## src/rtl/admm_fixed_pkg.sv

```systemverilog
// Shared fixed-point helpers for the ADMM-LP projection path: ceil-log2, derived widths
// and array pack/unpack macros used by the cut checker and the facet-projection stage.
`ifndef ADMM_FIXED_PKG_MACROS
`define ADMM_FIXED_PKG_MACROS
`define ADMM_UNPACK_ARRAY(dst, src, W, N) for (int unpack_i = 0; unpack_i < (N); unpack_i++) dst[unpack_i] = src[(W)*unpack_i +: (W)];
`define ADMM_PACK_ARRAY(dst, src, W, N) for (int pack_i = 0; pack_i < (N); pack_i++) dst[(W)*pack_i +: (W)] = src[pack_i];
`endif

package admm_fixed_pkg;

    function automatic int clog2(input int n);
        int r;
        int v;
        r = 0;
        v = 1;
        while (v < n) begin
            v = v * 2;
            r = r + 1;
        end
        return r;
    endfunction

    // Result width of a sum of n signed elements minus a threshold up to (n-1)<<frac.
    function automatic int sum_width(input int data_width, input int n);
        return data_width + 2 + clog2(n);
    endfunction

    function automatic int popcount_width(input int n);
        return clog2(n + 1);
    endfunction

    // Number of live nodes remaining after `lvl` pairwise-add levels.
    function automatic int level_count(input int n, input int lvl);
        return (n + (1 << lvl) - 1) >> lvl;
    endfunction

endpackage

```

## src/rtl/signed_adder_tree.sv

```systemverilog
// Pipelined signed adder tree: ceil(log2(BLOCKLENGTH)) register levels, odd leftovers pass through.
module signed_adder_tree
    import admm_fixed_pkg::*;
#(
    parameter int BLOCKLENGTH = 1,
    parameter int IN_WIDTH    = 9
) (
    input  logic                                          clk,
    input  logic                                          reset,
    input  logic                                          enable,
    input  logic [IN_WIDTH*BLOCKLENGTH-1:0]               data_in,
    output logic signed [IN_WIDTH+clog2(BLOCKLENGTH)-1:0] sum_out
);

    localparam int LEVELS    = clog2(BLOCKLENGTH);
    localparam int OUT_WIDTH = IN_WIDTH + LEVELS;
    localparam int SIZE      = BLOCKLENGTH + 1;

    // Every level carries the full output width; the spare slot keeps pair indexing in range.
    for (genvar l = 0; l <= LEVELS; l++) begin : g_lvl
        localparam int CNT = level_count(BLOCKLENGTH, l);
        logic signed [OUT_WIDTH-1:0] stage [0:SIZE-1];

        if (l == 0) begin : g_leaf
            always_comb begin
                for (int j = 0; j < BLOCKLENGTH; j++)
                    stage[j] = OUT_WIDTH'($signed(data_in[IN_WIDTH*j +: IN_WIDTH]));
                stage[BLOCKLENGTH] = '0;
            end
        end else begin : g_sum
            localparam int PREV = level_count(BLOCKLENGTH, l - 1);
            always_ff @(posedge clk) begin
                if (reset) begin
                    stage <= '{default: '0};
                end else if (enable) begin
                    for (int j = 0; j < SIZE; j++)
                        stage[j] <= '0;
                    for (int j = 0; j < CNT; j++)
                        stage[j] <= (2*j + 1 < PREV) ? g_lvl[l-1].stage[2*j] + g_lvl[l-1].stage[2*j+1]
                                                     : g_lvl[l-1].stage[2*j];
                end
            end
        end
    end

    if (LEVELS == 0) begin : g_no_regs
        logic unused_ctrl;
        assign unused_ctrl = &{1'b0, clk, reset, enable};
    end

    assign sum_out = g_lvl[LEVELS].stage[0];

endmodule

```

## src/rtl/cut_violation_check.sv

```systemverilog
// Facet-inequality check for one check node: excess = sum(f?v:-v) - ((|f|-1)<<frac), violated = excess>0.
// Optional build macro CUT_CHECK_STATS_EN adds a saturating viol_count output.
module cut_violation_check
    import admm_fixed_pkg::*;
#(
    parameter int TAG_WIDTH         = 32,
    parameter int BLOCKLENGTH       = 1,
    parameter int DATA_WIDTH        = 8,
    parameter int IN_FRACTION_WIDTH = 6
) (
    input  logic                                                 clk,
    input  logic                                                 reset,
    input  logic                                                 ready_in,
    input  logic                                                 valid_in,
    input  logic [TAG_WIDTH-1:0]                                 tag_in,
    input  logic [DATA_WIDTH*BLOCKLENGTH-1:0]                    data_in,
    input  logic [0:BLOCKLENGTH-1]                               f_in,
    output logic                                                 busy,
    output logic                                                 ready_out,
    output logic                                                 valid_out,
    output logic [TAG_WIDTH-1:0]                                 tag_out,
    output logic [0:BLOCKLENGTH-1]                               f_out,
    output logic signed [sum_width(DATA_WIDTH, BLOCKLENGTH)-1:0] excess_out,
`ifdef CUT_CHECK_STATS_EN
    output logic [15:0]                                          viol_count,
`endif
    output logic                                                 violated
);

    localparam int LEVELS     = clog2(BLOCKLENGTH);
    localparam int SUM_WIDTH  = sum_width(DATA_WIDTH, BLOCKLENGTH);
    localparam int T_WIDTH    = DATA_WIDTH + 1;
    localparam int TREE_WIDTH = T_WIDTH + LEVELS;
    localparam int PC_WIDTH   = popcount_width(BLOCKLENGTH);

    logic                                enable;
    logic                                s0_valid;
    logic [TAG_WIDTH-1:0]                s0_tag;
    logic [DATA_WIDTH*BLOCKLENGTH-1:0]   s0_data;
    logic [0:BLOCKLENGTH-1]              s0_f;
    logic signed [DATA_WIDTH-1:0]        v_elem [0:BLOCKLENGTH-1];
    logic signed [T_WIDTH-1:0]           t_elem [0:BLOCKLENGTH-1];
    logic [T_WIDTH*BLOCKLENGTH-1:0]      t_next;
    logic [T_WIDTH*BLOCKLENGTH-1:0]      t_flat;
    logic [PC_WIDTH-1:0]                 pc_next;
    logic [LEVELS:0]                     valid_d;
    logic [TAG_WIDTH-1:0]                tag_d [0:LEVELS];
    logic [0:BLOCKLENGTH-1]              f_d   [0:LEVELS];
    logic [PC_WIDTH-1:0]                 pc_d  [0:LEVELS];
    logic signed [TREE_WIDTH-1:0]        tree_sum;
    logic signed [SUM_WIDTH-1:0]         threshold;
    logic signed [SUM_WIDTH-1:0]         excess_next;

    assign enable    = ready_in | ~valid_out;
    assign ready_out = enable;
    assign busy      = s0_valid | (|valid_d) | valid_out;

    // Sign-extend by one bit first so negating the most negative element cannot wrap.
    always_comb begin
        t_next  = '0;
        pc_next = '0;
        `ADMM_UNPACK_ARRAY(v_elem, s0_data, DATA_WIDTH, BLOCKLENGTH)
        for (int i = 0; i < BLOCKLENGTH; i++) begin
            t_elem[i] = s0_f[i] ? T_WIDTH'(v_elem[i]) : -(T_WIDTH'(v_elem[i]));
            pc_next   = pc_next + PC_WIDTH'(s0_f[i]);
        end
        `ADMM_PACK_ARRAY(t_next, t_elem, T_WIDTH, BLOCKLENGTH)
    end

    always_ff @(posedge clk) begin
        if (reset) begin
            s0_valid   <= 1'b0;
            s0_tag     <= '0;
            s0_data    <= '0;
            s0_f       <= '0;
            valid_d[0] <= 1'b0;
            tag_d[0]   <= '0;
            f_d[0]     <= '0;
            pc_d[0]    <= '0;
            t_flat     <= '0;
        end else if (enable) begin
            s0_valid   <= valid_in;
            s0_tag     <= tag_in;
            s0_data    <= data_in;
            s0_f       <= f_in;
            valid_d[0] <= s0_valid;
            tag_d[0]   <= s0_tag;
            f_d[0]     <= s0_f;
            pc_d[0]    <= pc_next;
            t_flat     <= t_next;
        end
    end

    signed_adder_tree #(
        .BLOCKLENGTH(BLOCKLENGTH),
        .IN_WIDTH   (T_WIDTH)
    ) u_tree (
        .clk    (clk),
        .reset  (reset),
        .enable (enable),
        .data_in(t_flat),
        .sum_out(tree_sum)
    );

    // Side-band delay alongside the tree levels; empty when BLOCKLENGTH is 1.
    always_ff @(posedge clk) begin
        for (int k = 1; k <= LEVELS; k++) begin
            if (reset) begin
                valid_d[k] <= 1'b0;
                tag_d[k]   <= '0;
                f_d[k]     <= '0;
                pc_d[k]    <= '0;
            end else if (enable) begin
                valid_d[k] <= valid_d[k-1];
                tag_d[k]   <= tag_d[k-1];
                f_d[k]     <= f_d[k-1];
                pc_d[k]    <= pc_d[k-1];
            end
        end
    end

    always_comb begin
        threshold   = (SUM_WIDTH'(pc_d[LEVELS]) - SUM_WIDTH'(1)) << IN_FRACTION_WIDTH;
        excess_next = SUM_WIDTH'(tree_sum) - threshold;
    end

    always_ff @(posedge clk) begin
        if (reset) begin
            valid_out  <= 1'b0;
            tag_out    <= '0;
            f_out      <= '0;
            excess_out <= '0;
            violated   <= 1'b0;
        end else if (enable) begin
            valid_out  <= valid_d[LEVELS];
            tag_out    <= tag_d[LEVELS];
            f_out      <= f_d[LEVELS];
            excess_out <= excess_next;
            violated   <= ~excess_next[SUM_WIDTH-1] & (excess_next != '0);
        end
    end

`ifdef CUT_CHECK_STATS_EN
    always_ff @(posedge clk) begin
        if (reset)
            viol_count <= '0;
        else if (valid_out & ready_in & violated & (viol_count != 16'hFFFF))
            viol_count <= viol_count + 16'd1;
    end
`endif

endmodule

```

## config.mk

```make
export PLATFORM = ihp-sg13g2
export DESIGN_NAME = cut_violation_check
export DESIGN_NICKNAME = d
export VERILOG_FILES = /design/src/rtl/admm_fixed_pkg.sv /design/src/rtl/signed_adder_tree.sv /design/src/rtl/cut_violation_check.sv
export SDC_FILE = /design/constraint.sdc
export NUM_CORES = 1
export LEC_CHECK = 0
export BUFFER_PORTS_ARGS = -buffer_cell sg13g2_buf_2
export CAP_MARGIN = 5
export CORE_AREA = 18 18 150 153
export CTS_CLUSTER_SIZE = 7
export DETAILED_ROUTE_END_ITERATION = 8
export DIE_AREA = 0 0 168 171
export PLACE_DENSITY = 0.84
export SLEW_MARGIN = 20
export SYNTH_ARGS = -nofsm -noshare
export SYNTH_HDL_FRONTEND = slang
export SYNTH_SLANG_ARGS = --single-unit
export TNS_END_PERCENT = 50
```

## constraint.sdc

```tcl
create_clock -name clk -period 1.34 [get_ports clk]
set_clock_uncertainty 0.1 [all_clocks]
set_input_delay 0.067 -clock clk [delete_from_list [all_inputs] [get_ports clk]]
set_output_delay 0.067 -clock clk [all_outputs]
set_load 0.005 [all_outputs]
```

# Word level (Yosys, flattened, before mapping)

Memories as Yosys holds them, arrays and structs flattened. A register that Yosys moved wholly into a read port is not among the register bits.
Index checks and enable logic that the tools add are counted.

Bits in registers: 64
Bits in writable memories: 34
Input bits: 45
Output and inout port bits: 47
Logic and storage cells: 37
Memories: 3

Add/subtract/negate cells: 3
Multiplexer cells: 12
Bitwise logic cells: 6
Reduce and logical (&&, ||, !) cells: 4

Memory list:

| name  | words | bits a word | read ports | clocked after Yosys merged registers in | write ports | RTL line                  | RTL |
|---|---|---|---|---|---|---|---|
| tag_d | 1     | 32          | 1          | 1                                       | 1           | cut_violation_check.sv:47 | `logic [TAG_WIDTH-1:0] tag_d [0:LEVELS];` |
| f_d   | 1     | 1           | 1          | 1                                       | 1           | cut_violation_check.sv:48 | `logic [0:BLOCKLENGTH-1] f_d [0:LEVELS];` |
| pc_d  | 1     | 1           | 1          | 0                                       | 1           | cut_violation_check.sv:49 | `logic [PC_WIDTH-1:0] pc_d [0:LEVELS];` |

Operators with widths:

| cell                  | count |
|---|---|
| $mux W32              | 1 |
| $reduce_or A32 Y1     | 1 |
| $mux W1               | 10 |
| $reduce_bool A10 Y1   | 1 |
| $sub A9 B8 Y10        | 1 |
| $mux W9               | 1 |
| $neg A8 Y9            | 1 |
| $or A1 B1 Y1          | 3 |
| $not A1 Y1            | 2 |
| $reduce_or A1 Y1      | 2 |
| $sub A1 B1 Y2 const B | 1 |
| $and A1 B1 Y1         | 1 |

# Depth between registers and ports, before layout

Gate-level depths: netlist (run 1).

Depth in word-level cells: 7
Mapped depth: 7
Gate-level depth less buffers: 5

# Cells and area by module

Synthesis (run 1) repeated with hierarchy kept, for this count alone.

Cell total of the unflattened synthesis: 601
Area, all modules: 10,485.4 um2

By module, submodules not included:

| module              | times used | cells each | area an instance (um2) | seq. area each (um2) |
|---|---|---|---|---|
| cut_violation_check | 1          | 592        | 10,420.1               | 6,368.5 |
| signed_adder_tree   | 1          | 9          | 65.3                   | 0.0 |

# Worst setup path before layout (run 1)

OpenSTA, ideal clock, no wires.

Path kind: reg-to-reg
From: register valid_out
To: register t_flat[8]
Library setup time: 0.124 ns
Arrival time: 0.704 ns
Required time: 1.116 ns
Setup slack: 0.412 ns
Cell stages (with the launch flop): 8
Path buffers: 2
Period minus slack after synthesis: 0.928 ns
Cell sequence: dfrbpq_1 > nor2b_1 > buf_4 > inv_4 > buf_8 > and3_1 > a221oi_1 > nor2_1

Longest elaborated chain between the ends: 2

RTL lines:

| item                   | RTL line                   | RTL |
|---|---|---|
| from (decl)            | cut_violation_check.sv:20  | `output logic valid_out,` |
| from (signal assigned) | cut_violation_check.sv:135 | `valid_out <= valid_d[LEVELS];` |
| $not A1 Y1             | cut_violation_check.sv:54  | `assign enable = ready_in \| ~valid_out;` |
| $or A1 B1 Y1           | cut_violation_check.sv:54  |  |
| to (signal assigned)   | cut_violation_check.sv:90  | `t_flat <= t_next;` |
| to (decl)              | cut_violation_check.sv:44  | `logic [T_WIDTH*BLOCKLENGTH-1:0] t_flat;` |

No other way between the ends.
A chain may end at the register's enable or synchronous reset.

# Worst setup path after layout (run 1)

From: register valid_out
To: output ready_out

Longest elaborated chain between the ends: 2

RTL lines:

| item         | RTL line                  | RTL |
|---|---|---|
| $not A1 Y1   | cut_violation_check.sv:54 |  |
| $or A1 B1 Y1 | cut_violation_check.sv:54 |  |
| to (decl)    | cut_violation_check.sv:19 | `output logic ready_out,` |

No other way between the ends.

==> flow_metrics.tcl, run 1 <==
set metrics [dict create \
    status "finished, violations left" \
    violations "fanout limit" \
    p_sw_mw 1.45 \
    utilization_pct 78.9 \
    leakagePower_nw 318 \
    wl_metal2_mm 11.6 \
    grt_pass1_vias 5083 \
    layout-drive-gt1-share_pct 17.3 \
    metal3_wirelength_mm 7.61 \
    die_area_um2 28700 \
    clk_pin_slew_ns 0.04 \
    synth_most_common_cell "nand2_1" \
    clock_path_buffers 3 \
    hp-class "input port to register" \
    pre_cts_ws_ns 0.137 \
    overflow 0 \
    ys_seq_elements 130 \
    switching_share_pct 16.2 \
    fmax_ghz 0.792 \
    ys_types 27 \
    cp_max_fo 8 \
    setup_slack_ns 0.0778 \
    power_frac_seq_pct 62.1 \
    reg2reg_depth 7 \
    grt_pass1_wl_mm 32.1 \
    crit_chain "nor2b_2 -> inv_4 -> buf_4 -> buf_2 -> buf_2" \
    first_pass_iters 4 \
    die_w_um 168 \
    postRouteAntennaNets 0 \
    pwr-share-clk_pct 32.3 \
    worstHoldStart "tag_in[20]" \
    synth_cells 592 \
    clock_latency_ns 0.42 \
    yosysTopAreaCell "dfrbpq_1" \
    regToRegEndpoint "s0_tag[5]" \
    dp_hpwl_mm 14.0 \
    core_um2 17400 \
    fin_total_pwr_mw 8.93 \
    hold_viol_final 0 \
    p_int_mw 7.49 \
    grt_usage_pct 9.57 \
    nFillCells 720 \
    finalWirelength_mm 19.7 \
    tightest_slew_ns 0.241 \
    gp_congestion 0.517 \
    antenna_found_initial 0 \
    initial_core_util_pct 59.9 \
    cts_buffers 49 \
    critPathMaxStageDelay_ns 0.19 \
    drv_cap 0 \
    syn_area_per_cell_um2 17.6 \
    setup_viol 0 \
    clockRootBuffer "buf_4" \
    grt_max_degree 17 \
    ys.flop_type "dfrbpq_1" \
    vias 4871 \
    final-seq-area_um2 6370 \
    pin_count 92 \
    cts_max_level 5 \
    crit_type "register to output port" \
    wl_per_cell_um 21.2 \
    diodes 0 \
    startpoint_type "register" \
    nets 978 \
    vias_per_cell 5.22 \
    die_h_um 171 \
    required_ns 1.17 \
    power_density_nw_per_um2 650 \
    wl_metal4_um 571 \
    drc 0 \
    slew_headroom_pct 90.4 \
    seq_area_frac_synth_pct 61.1 \
    rows 35 \
    drv_fanout 1 \
    clock-sinks 130 \
    tap_cells 0 \
    cts_tree "built" \
    ir_worst_vdd_uv 13200 \
    cpMostUsedCell "buf_2" \
    slew_viol_final 0 \
    drt-initial-drc-count 204 \
    fin_crit_sh_pct 94.2 \
    worst_hold_path.endpoint "s0_tag[20]" \
    tns_ns 0 \
    synth_top_area_share_pct 61.1 \
    arrival_ns 1.10 \
    rsz0062_at_grt "no" \
    crit_path_top_delay_cell "dfrbpq_1" \
    netlist_top_cells_count "nand2_1 (237), dfrbpq_1 (130), a21oi_1 (128)" \
    hold_depth 4 \
    worstSetupEndpointType "output port" \
    numPortBuffers 91 \
    synth_area_um2 10400 \
    top_layer_used "Metal4" \
    rrSetupSlack_ns 0.16 \
    yosys_warnings 1 \
    comb_power_share_pct 5.6 \
    multi_input_area_um2 3390 \
    syn_to_final_growth_pct 31.8 \
    period_minus_slack_ns 1.26 \
    synth.area.top_cells "dfrbpq_1 (61%), nand2_1 (17%), a21oi_1 (11%)" \
    r2r-start "valid_out" \
]
## area by class of cell
class / count / area share (%)
clock inverters: 2 / 0.0792
repair buffers: 205 / 15.5
multi-input cells: 411 / 24.7
inverters: 6 / 0.277
tie cells: 130 / 6.87
clock buffers: 49 / 6.23
flip-flops and latches: 130 / 46.4
## stage by stage
stage | instances | area, um2 | hold WS [ns]
after CTS | 933 | 13700 | 0.0806
after global routing | 933 | 13700 | 0.0547
final | 933 | 13700 | 0.0958
after detailed placement | 837 | 12100 | 0.146
after floorplan | 721 | 11400 | 0.0774
after global placement | 837 | 12100 | 0.142
## layer usage
layer / GRT usage (%) / up-vias
Metal5: 0 / -
Metal4: 0.130 / 0
Metal3: 13.0 / 92
Metal2: 27.0 / 2200
Metal1: - / 2579
## worst max path at each step
stage               depth (start not counted)  slack, ns    endpoint  startpoint
floorplan                                   7       0.41   t_flat[8]   valid_out
global placement                            7       0.19  tag_out[5]   valid_out
detailed placement                          6       0.14   t_flat[0]   valid_out
CTS                                         5       0.02   ready_out   valid_out
global route                                5      0.001   ready_out   valid_out
finish                                      5       0.08   ready_out   valid_out
## cells by family after synthesis
group | count (synthesis) | synth area share (%)
simple gates | 261 | 18.7
compound gates | 140 | 12.4
xor+xnor | 10 | 1.39
flops | 130 | 61.1
buf+inv | 50 | 6.34
other cells | 1 | 0.0697
## placed cells by master, fill, tap and decap left out, drive strengths merged, types with 3 or more instances in the layout
cell	synthesis	layout
dfrbpq	130	130
tiehi	1	130
dlygate4sd3	0	45
nor2	11	11
buf	44	209
o21ai	7	7
inv	6	8
a21oi	129	129
xnor2	9	9
nor3	3	3
nand2	237	237
## state kept, by name (all words and copies together), names as in the netlist, 8 cells and up
signal / flops
tag_out: 32
s0_tag: 32
tag_d: 32
s0_data: 8
t_flat: 9
excess_out: 10
## power groups by stage
| stage | clock (mW) | combinational, mW | sequential (mW) |
|---|---|---|---|
| global route | 3.10 | 0.555 | 5.56 |
| detailed placement | 0 | 0.399 | 5.60 |
| global placement | 0 | 0.384 | 5.59 |
| CTS | 2.89 | 0.485 | 5.55 |
| finish | 2.88 | 0.498 | 5.55 |
| floorplan | 0 | 0.260 | 5.58 |
## critical path: cells and delay by family (launching register included)
family / cells / cell delay (ns)
flip-flops: 1 / 0.19
buffers and inverters: 4 / 0.35
AND/OR/NAND/NOR: 1 / 0.14
## what timing repair did
item / 4_1_cts / 5_1_grt
hold buffers: 45 / 0
hold endpoints to repair: 80 / 0
setup buffers: 0 / 0
gates resized for setup: 2 / 2
setup endpoints to repair: 1 / 1
No activity file was read; power rests on OpenSTA's default activity.
==> run 2: changes to the inputs <==
- CORE_AREA: 18 18 150 153 -> 20 20 152 155
- DIE_AREA: 0 0 168 171 -> 0 0 172 175
==> flow_metrics.tcl, run 2 (synthesis gave the netlist of run 1 again) <==
set metrics [dict create \
    status "finished, violations left" \
    violations "fanout limit" \
    numPortBuffers 91 \
    worstHoldStart "reset" \
    hp-class "input port to register" \
    tns_ns 0 \
    worstSetupEndpointType "output port" \
    comb_power_share_pct 5.6 \
    cts_max_level 5 \
    wl_metal4_um 492 \
    drv_fanout 1 \
    die_area_um2 30100 \
    top_regs "s0_tag: 32 flops, tag_d: 32 flops, tag_out: 32 flops" \
    grt_usage_pct 9.44 \
    clockRootBuffer "buf_4" \
    syn_to_final_growth_pct 32.1 \
    core_um2 17400 \
    pin_count 92 \
    cts_tree "built" \
    antenna_found_initial 0 \
    required_ns 1.17 \
    drv_cap 0 \
    nets 982 \
    first_pass_iters 5 \
    regToRegEndpoint "s0_tag[12]" \
    r2r-start "valid_out" \
    postRouteAntennaNets 0 \
    arrival_ns 1.07 \
    setup_viol 0 \
    fmax_ghz 0.809 \
    vias 4859 \
    power_frac_seq_pct 62.2 \
    worst_hold_path.endpoint "f_out" \
    finalWirelength_mm 20.5 \
    dp_hpwl_mm 14.8 \
    wl_metal2_mm 12.5 \
    clk_pin_slew_ns 0.04 \
    p_sw_mw 1.44 \
    period_minus_slack_ns 1.24 \
    slew_headroom_pct 89.3 \
    clock-sinks 130 \
    die_h_um 175 \
    gp_congestion 0.504 \
    drc 0 \
    fin_crit_sh_pct 92.3 \
    slew_viol_final 0 \
    rows 35 \
    leakagePower_nw 315 \
    rrSetupSlack_ns 0.16 \
    vias_per_cell 5.19 \
    cp_max_fo 7 \
    hold_viol_final 0 \
    die_w_um 172 \
    layout_commonest_cell "nand2_1" \
    pwr-share-clk_pct 32.1 \
    metal3_wirelength_mm 7.47 \
    clock_latency_ns 0.43 \
    ir_worst_vdd_uv 11300 \
    switching_share_pct 16.1 \
    reg2reg_depth 6 \
    tightest_slew_ns 0.269 \
    setup_slack_ns 0.103 \
    grt_max_degree 17 \
    crit_type "register to output port" \
    wl_per_cell_um 21.8 \
    tap_cells 0 \
    rsz0062_at_grt "no" \
    grt_pass1_wl_mm 32.7 \
    mostFrequentLayoutCells "nand2_1 (237), dfrbpq_1 (130), tiehi (130), a21oi_1 (128), buf_2 (97)" \
    startpoint_type "register" \
    overflow 0 \
    initial_core_util_pct 59.9 \
    power_density_nw_per_um2 648 \
    hold_depth 3 \
    p_int_mw 7.49 \
    pre_cts_ws_ns 0.0760 \
    drt-initial-drc-count 189 \
    clock_path_buffers 3 \
    diodes 0 \
    cts_buffers 49 \
    grt_pass1_vias 5085 \
    layout-drive-gt1-share_pct 16.5 \
]
run 2: what timing repair did:
action | in CTS | in global routing
setup buffers | 0 | 0
resized for setup | 0 | 3
setup endpoints to repair | 0 | 12
hold buffers | 44 | 0
hold endpoints to repair | 69 | 0
run 2: worst max path at each step:
stage,end,startpoint,cells past startpoint,slack [ns]
4_1_cts,ready_out,valid_out,4,0.05
5_1_grt,ready_out,valid_out,4,0.04
6_report,ready_out,valid_out,4,0.10
2_1_floorplan,t_flat[8],valid_out,7,0.41
3_3_place_gp,s0_tag[15],valid_out,6,0.16
3_5_place_dp,s0_tag[28],valid_out,6,0.08
run 2: cell type report:
class	count	area [um2]
clock buffer	49	856
clock inverter	2	10.9
fill	734	3630
inverter	6	38.1
multi-input combinational	411	3390
sequential	130	6370
tie	130	943
timing repair buffer	209	2160
run 2: critical path, cell delays in order (launching register included):
cell	delay, ns
dfrbpq_1	0.20
nor2b_2	0.14
inv_4	0.06
buf_1	0.14
buf_2	0.11
run 2: stage by stage:
stage	area, um2	std cells	total power [mW]	util (%)	hold WS (ns)
after floorplan	11400	721	5.84	-	0.0774
after global placement	12200	842	5.98	70.0	0.142
after detailed placement	12200	842	6.01	70.0	0.146
after CTS	13800	937	8.92	79.1	0.0708
after global routing	13800	937	9.21	79.1	0.0710
final	13800	937	8.92	79.1	0.0832
run 2: routing by layer:
metal   share of wire, %  GRT usage (%)  vias to the layer above
Metal1                 -              -                     2605
Metal2                61           26.6                     2161
Metal3                36           12.6                       93
Metal4               2.4              0                        0
Metal5                 0              0                        -
run 2: power by group through the flow:
stage                     Sequential, mW  Combinational [mW]  Clock (mW)
final                               5.55               0.504        2.87
after global routing                5.56               0.562        3.08
after CTS                           5.55               0.491        2.88
after detailed placement            5.60               0.409           0
after global placement              5.59               0.390           0
after floorplan                     5.58               0.260           0
==> run 3: changes to the inputs <==
- CORE_AREA: 20 20 152 155 -> 20 20 158 161
- DIE_AREA: 0 0 172 175 -> 0 0 178 181
- PLACE_DENSITY: 0.84 -> 0.77
- clock period: 1.34 -> 1.15 ns (I/O delays scaled with it)
==> flow_metrics.tcl, run 3 (synthesis gave the netlist of run 1 again) <==
set metrics [dict create \
    clockRootBuffer "buf_4" \
    ir_worst_vdd_uv 12000 \
    fmax_ghz 0.820 \
    crit_chain "nor2b_2 -> buf_8 -> inv_8 -> buf_16 -> buf_16 -> buf_8" \
    mostFrequentLayoutCells "nand2_1 (237), dfrbpq_1 (130), tiehi (130), a21oi_1 (128), buf_2 (110)" \
    setup_viol 19 \
    cp_max_fo 2 \
    crit_buf_inv 5 \
    die_w_um 178 \
    crit_path_top_delay_cell "dfrbpq_1" \
    dp_hpwl_mm 14.3 \
    grt_usage_pct 8.42 \
    rows 36 \
    drc 0 \
    numPortBuffers 91 \
    first_pass_iters 4 \
    leakagePower_nw 389 \
    tap_cells 0 \
    clock-sinks 130 \
    metal3_wirelength_mm 7.76 \
    post_dp_cell_area_um2 12300 \
    clock_latency_ns 0.43 \
    drt-initial-drc-count 207 \
    cts_tree "built" \
    grt_max_degree 17 \
    required_ns 0.99 \
    arrival_ns 1.06 \
    drv_fanout 1 \
    tns_ns -0.564 \
    hp-class "input port to register" \
    finalWirelength_mm 19.7 \
    antenna_found_initial 0 \
    overflow 0 \
    pin_count 92 \
    wl_metal4_um 159 \
    tightest_slew_ns 0.248 \
    slew_viol_final 0 \
    finalNonFillerCells 944 \
    wl_per_cell_um 20.9 \
    vias_per_cell 5.14 \
    status "finished, violations left" \
    initial_core_util_pct 55.6 \
    period_minus_slack_ns 1.22 \
    gp_congestion 0.509 \
    clk_pin_slew_ns 0.04 \
    crit_type "register to output port" \
    postRouteAntennaNets 0 \
    wl_metal2_mm 11.8 \
    grt_pass1_vias 5038 \
    hold_viol_final 0 \
    slew_headroom_pct 90.1 \
    die_h_um 181 \
    setup_slack_ns -0.0690 \
    cpLargestDelayFamily "buffers and inverters" \
    cts_max_level 5 \
    fin_crit_sh_pct 106 \
    top_regs "s0_tag: 32 flops, tag_d: 32 flops, tag_out: 32 flops" \
    die_area_um2 32200 \
    cts_buffers 49 \
    worstSetupEndpointType "output port" \
    clock_path_buffers 3 \
    core_um2 18700 \
    nets 989 \
    syn_to_final_growth_pct 35.3 \
    power_density_nw_per_um2 739 \
    dp.cells 844 \
    layout_commonest_cell "nand2_1" \
    grt_pass1_wl_mm 31.9 \
    critPathMaxStageDelay_ns 0.19 \
    violations "fanout limit, setup timing" \
    top_layer_used "Metal4" \
    rsz0062_at_grt "yes" \
    stdcell_area_um2 14100 \
    diodes 0 \
    startpoint_type "register" \
    vias 4850 \
    fin_total_pwr_mw 10.4 \
    drv_cap 0 \
    layout-drive-gt1-share_pct 19.9 \
]
[run 3: routing by layer]
layer / global-route usage, % / vias up
Metal5: 0 / -
Metal4: 0 / 0
Metal3: 11.9 / 56
Metal2: 23.0 / 2178
Metal1: - / 2616
[run 3: worst paths after layout]
path | cells past startpoint | slack [ns] | endpoint | from
worst max-delay path | 6 | -0.07 | ready_out | valid_out
worst min-delay path | 7 | 0.04 | s0_tag[26] | ready_in
worst max register to register | 8 | -0.06 | tag_d[0][7] | valid_out
worst min register to register | 2 | 0.19 | tag_out[27] | tag_out[27]
[run 3: worst min-delay path: stages]
cell	delay (ns)
buf_2	0.06
nor2b_2	0.04
buf_8	0.08
buf_2	0.12
buf_8	0.10
nand2_1	0.04
a21oi_1	0.05
[run 3: final cells by class]
cell class,instances,area [um2]
Clock buffer,49,856
Clock inverter,2,10.9
Inverter,6,45.4
Sequential cell,130,6370
Tie cell,130,943
Timing Repair Buffer,216,2470
Multi-Input combinational cell,411,3390
Fill cell,806,4650
[run 3: what timing repair did]
action | CTS | global route
hold buffers | 43 | 0
resized for setup | 23 | 20
setup endpoints to repair | 3 | 108
pin swaps | 0 | 1
setup buffers | 5 | 1
endpoints found under the hold margin | 74 | 0
[run 3: power by group]
group | switching, mW | internal (mW) | total (mW)
logic | 0.299 | 0.307 | 0.607
clock network | 1.28 | 2.07 | 3.35
registers | 0.0918 | 6.37 | 6.46
total | 1.67 | 8.75 | 10.4
[run 3: stage by stage]
| step | worst slack (ns) | hold slack, ns | util, % |
|---|---|---|---|
| after global routing | -0.141 | 0.0323 | 75.2 |
| final | -0.0690 | 0.0428 | 75.2 |
| after global placement | 0.0802 | 0.128 | 65.4 |
| after CTS | -0.0632 | 0.0122 | 74.7 |
| after floorplan | 0.222 | 0.0679 | - |
| after detailed placement | 0.00663 | 0.129 | 65.4 |
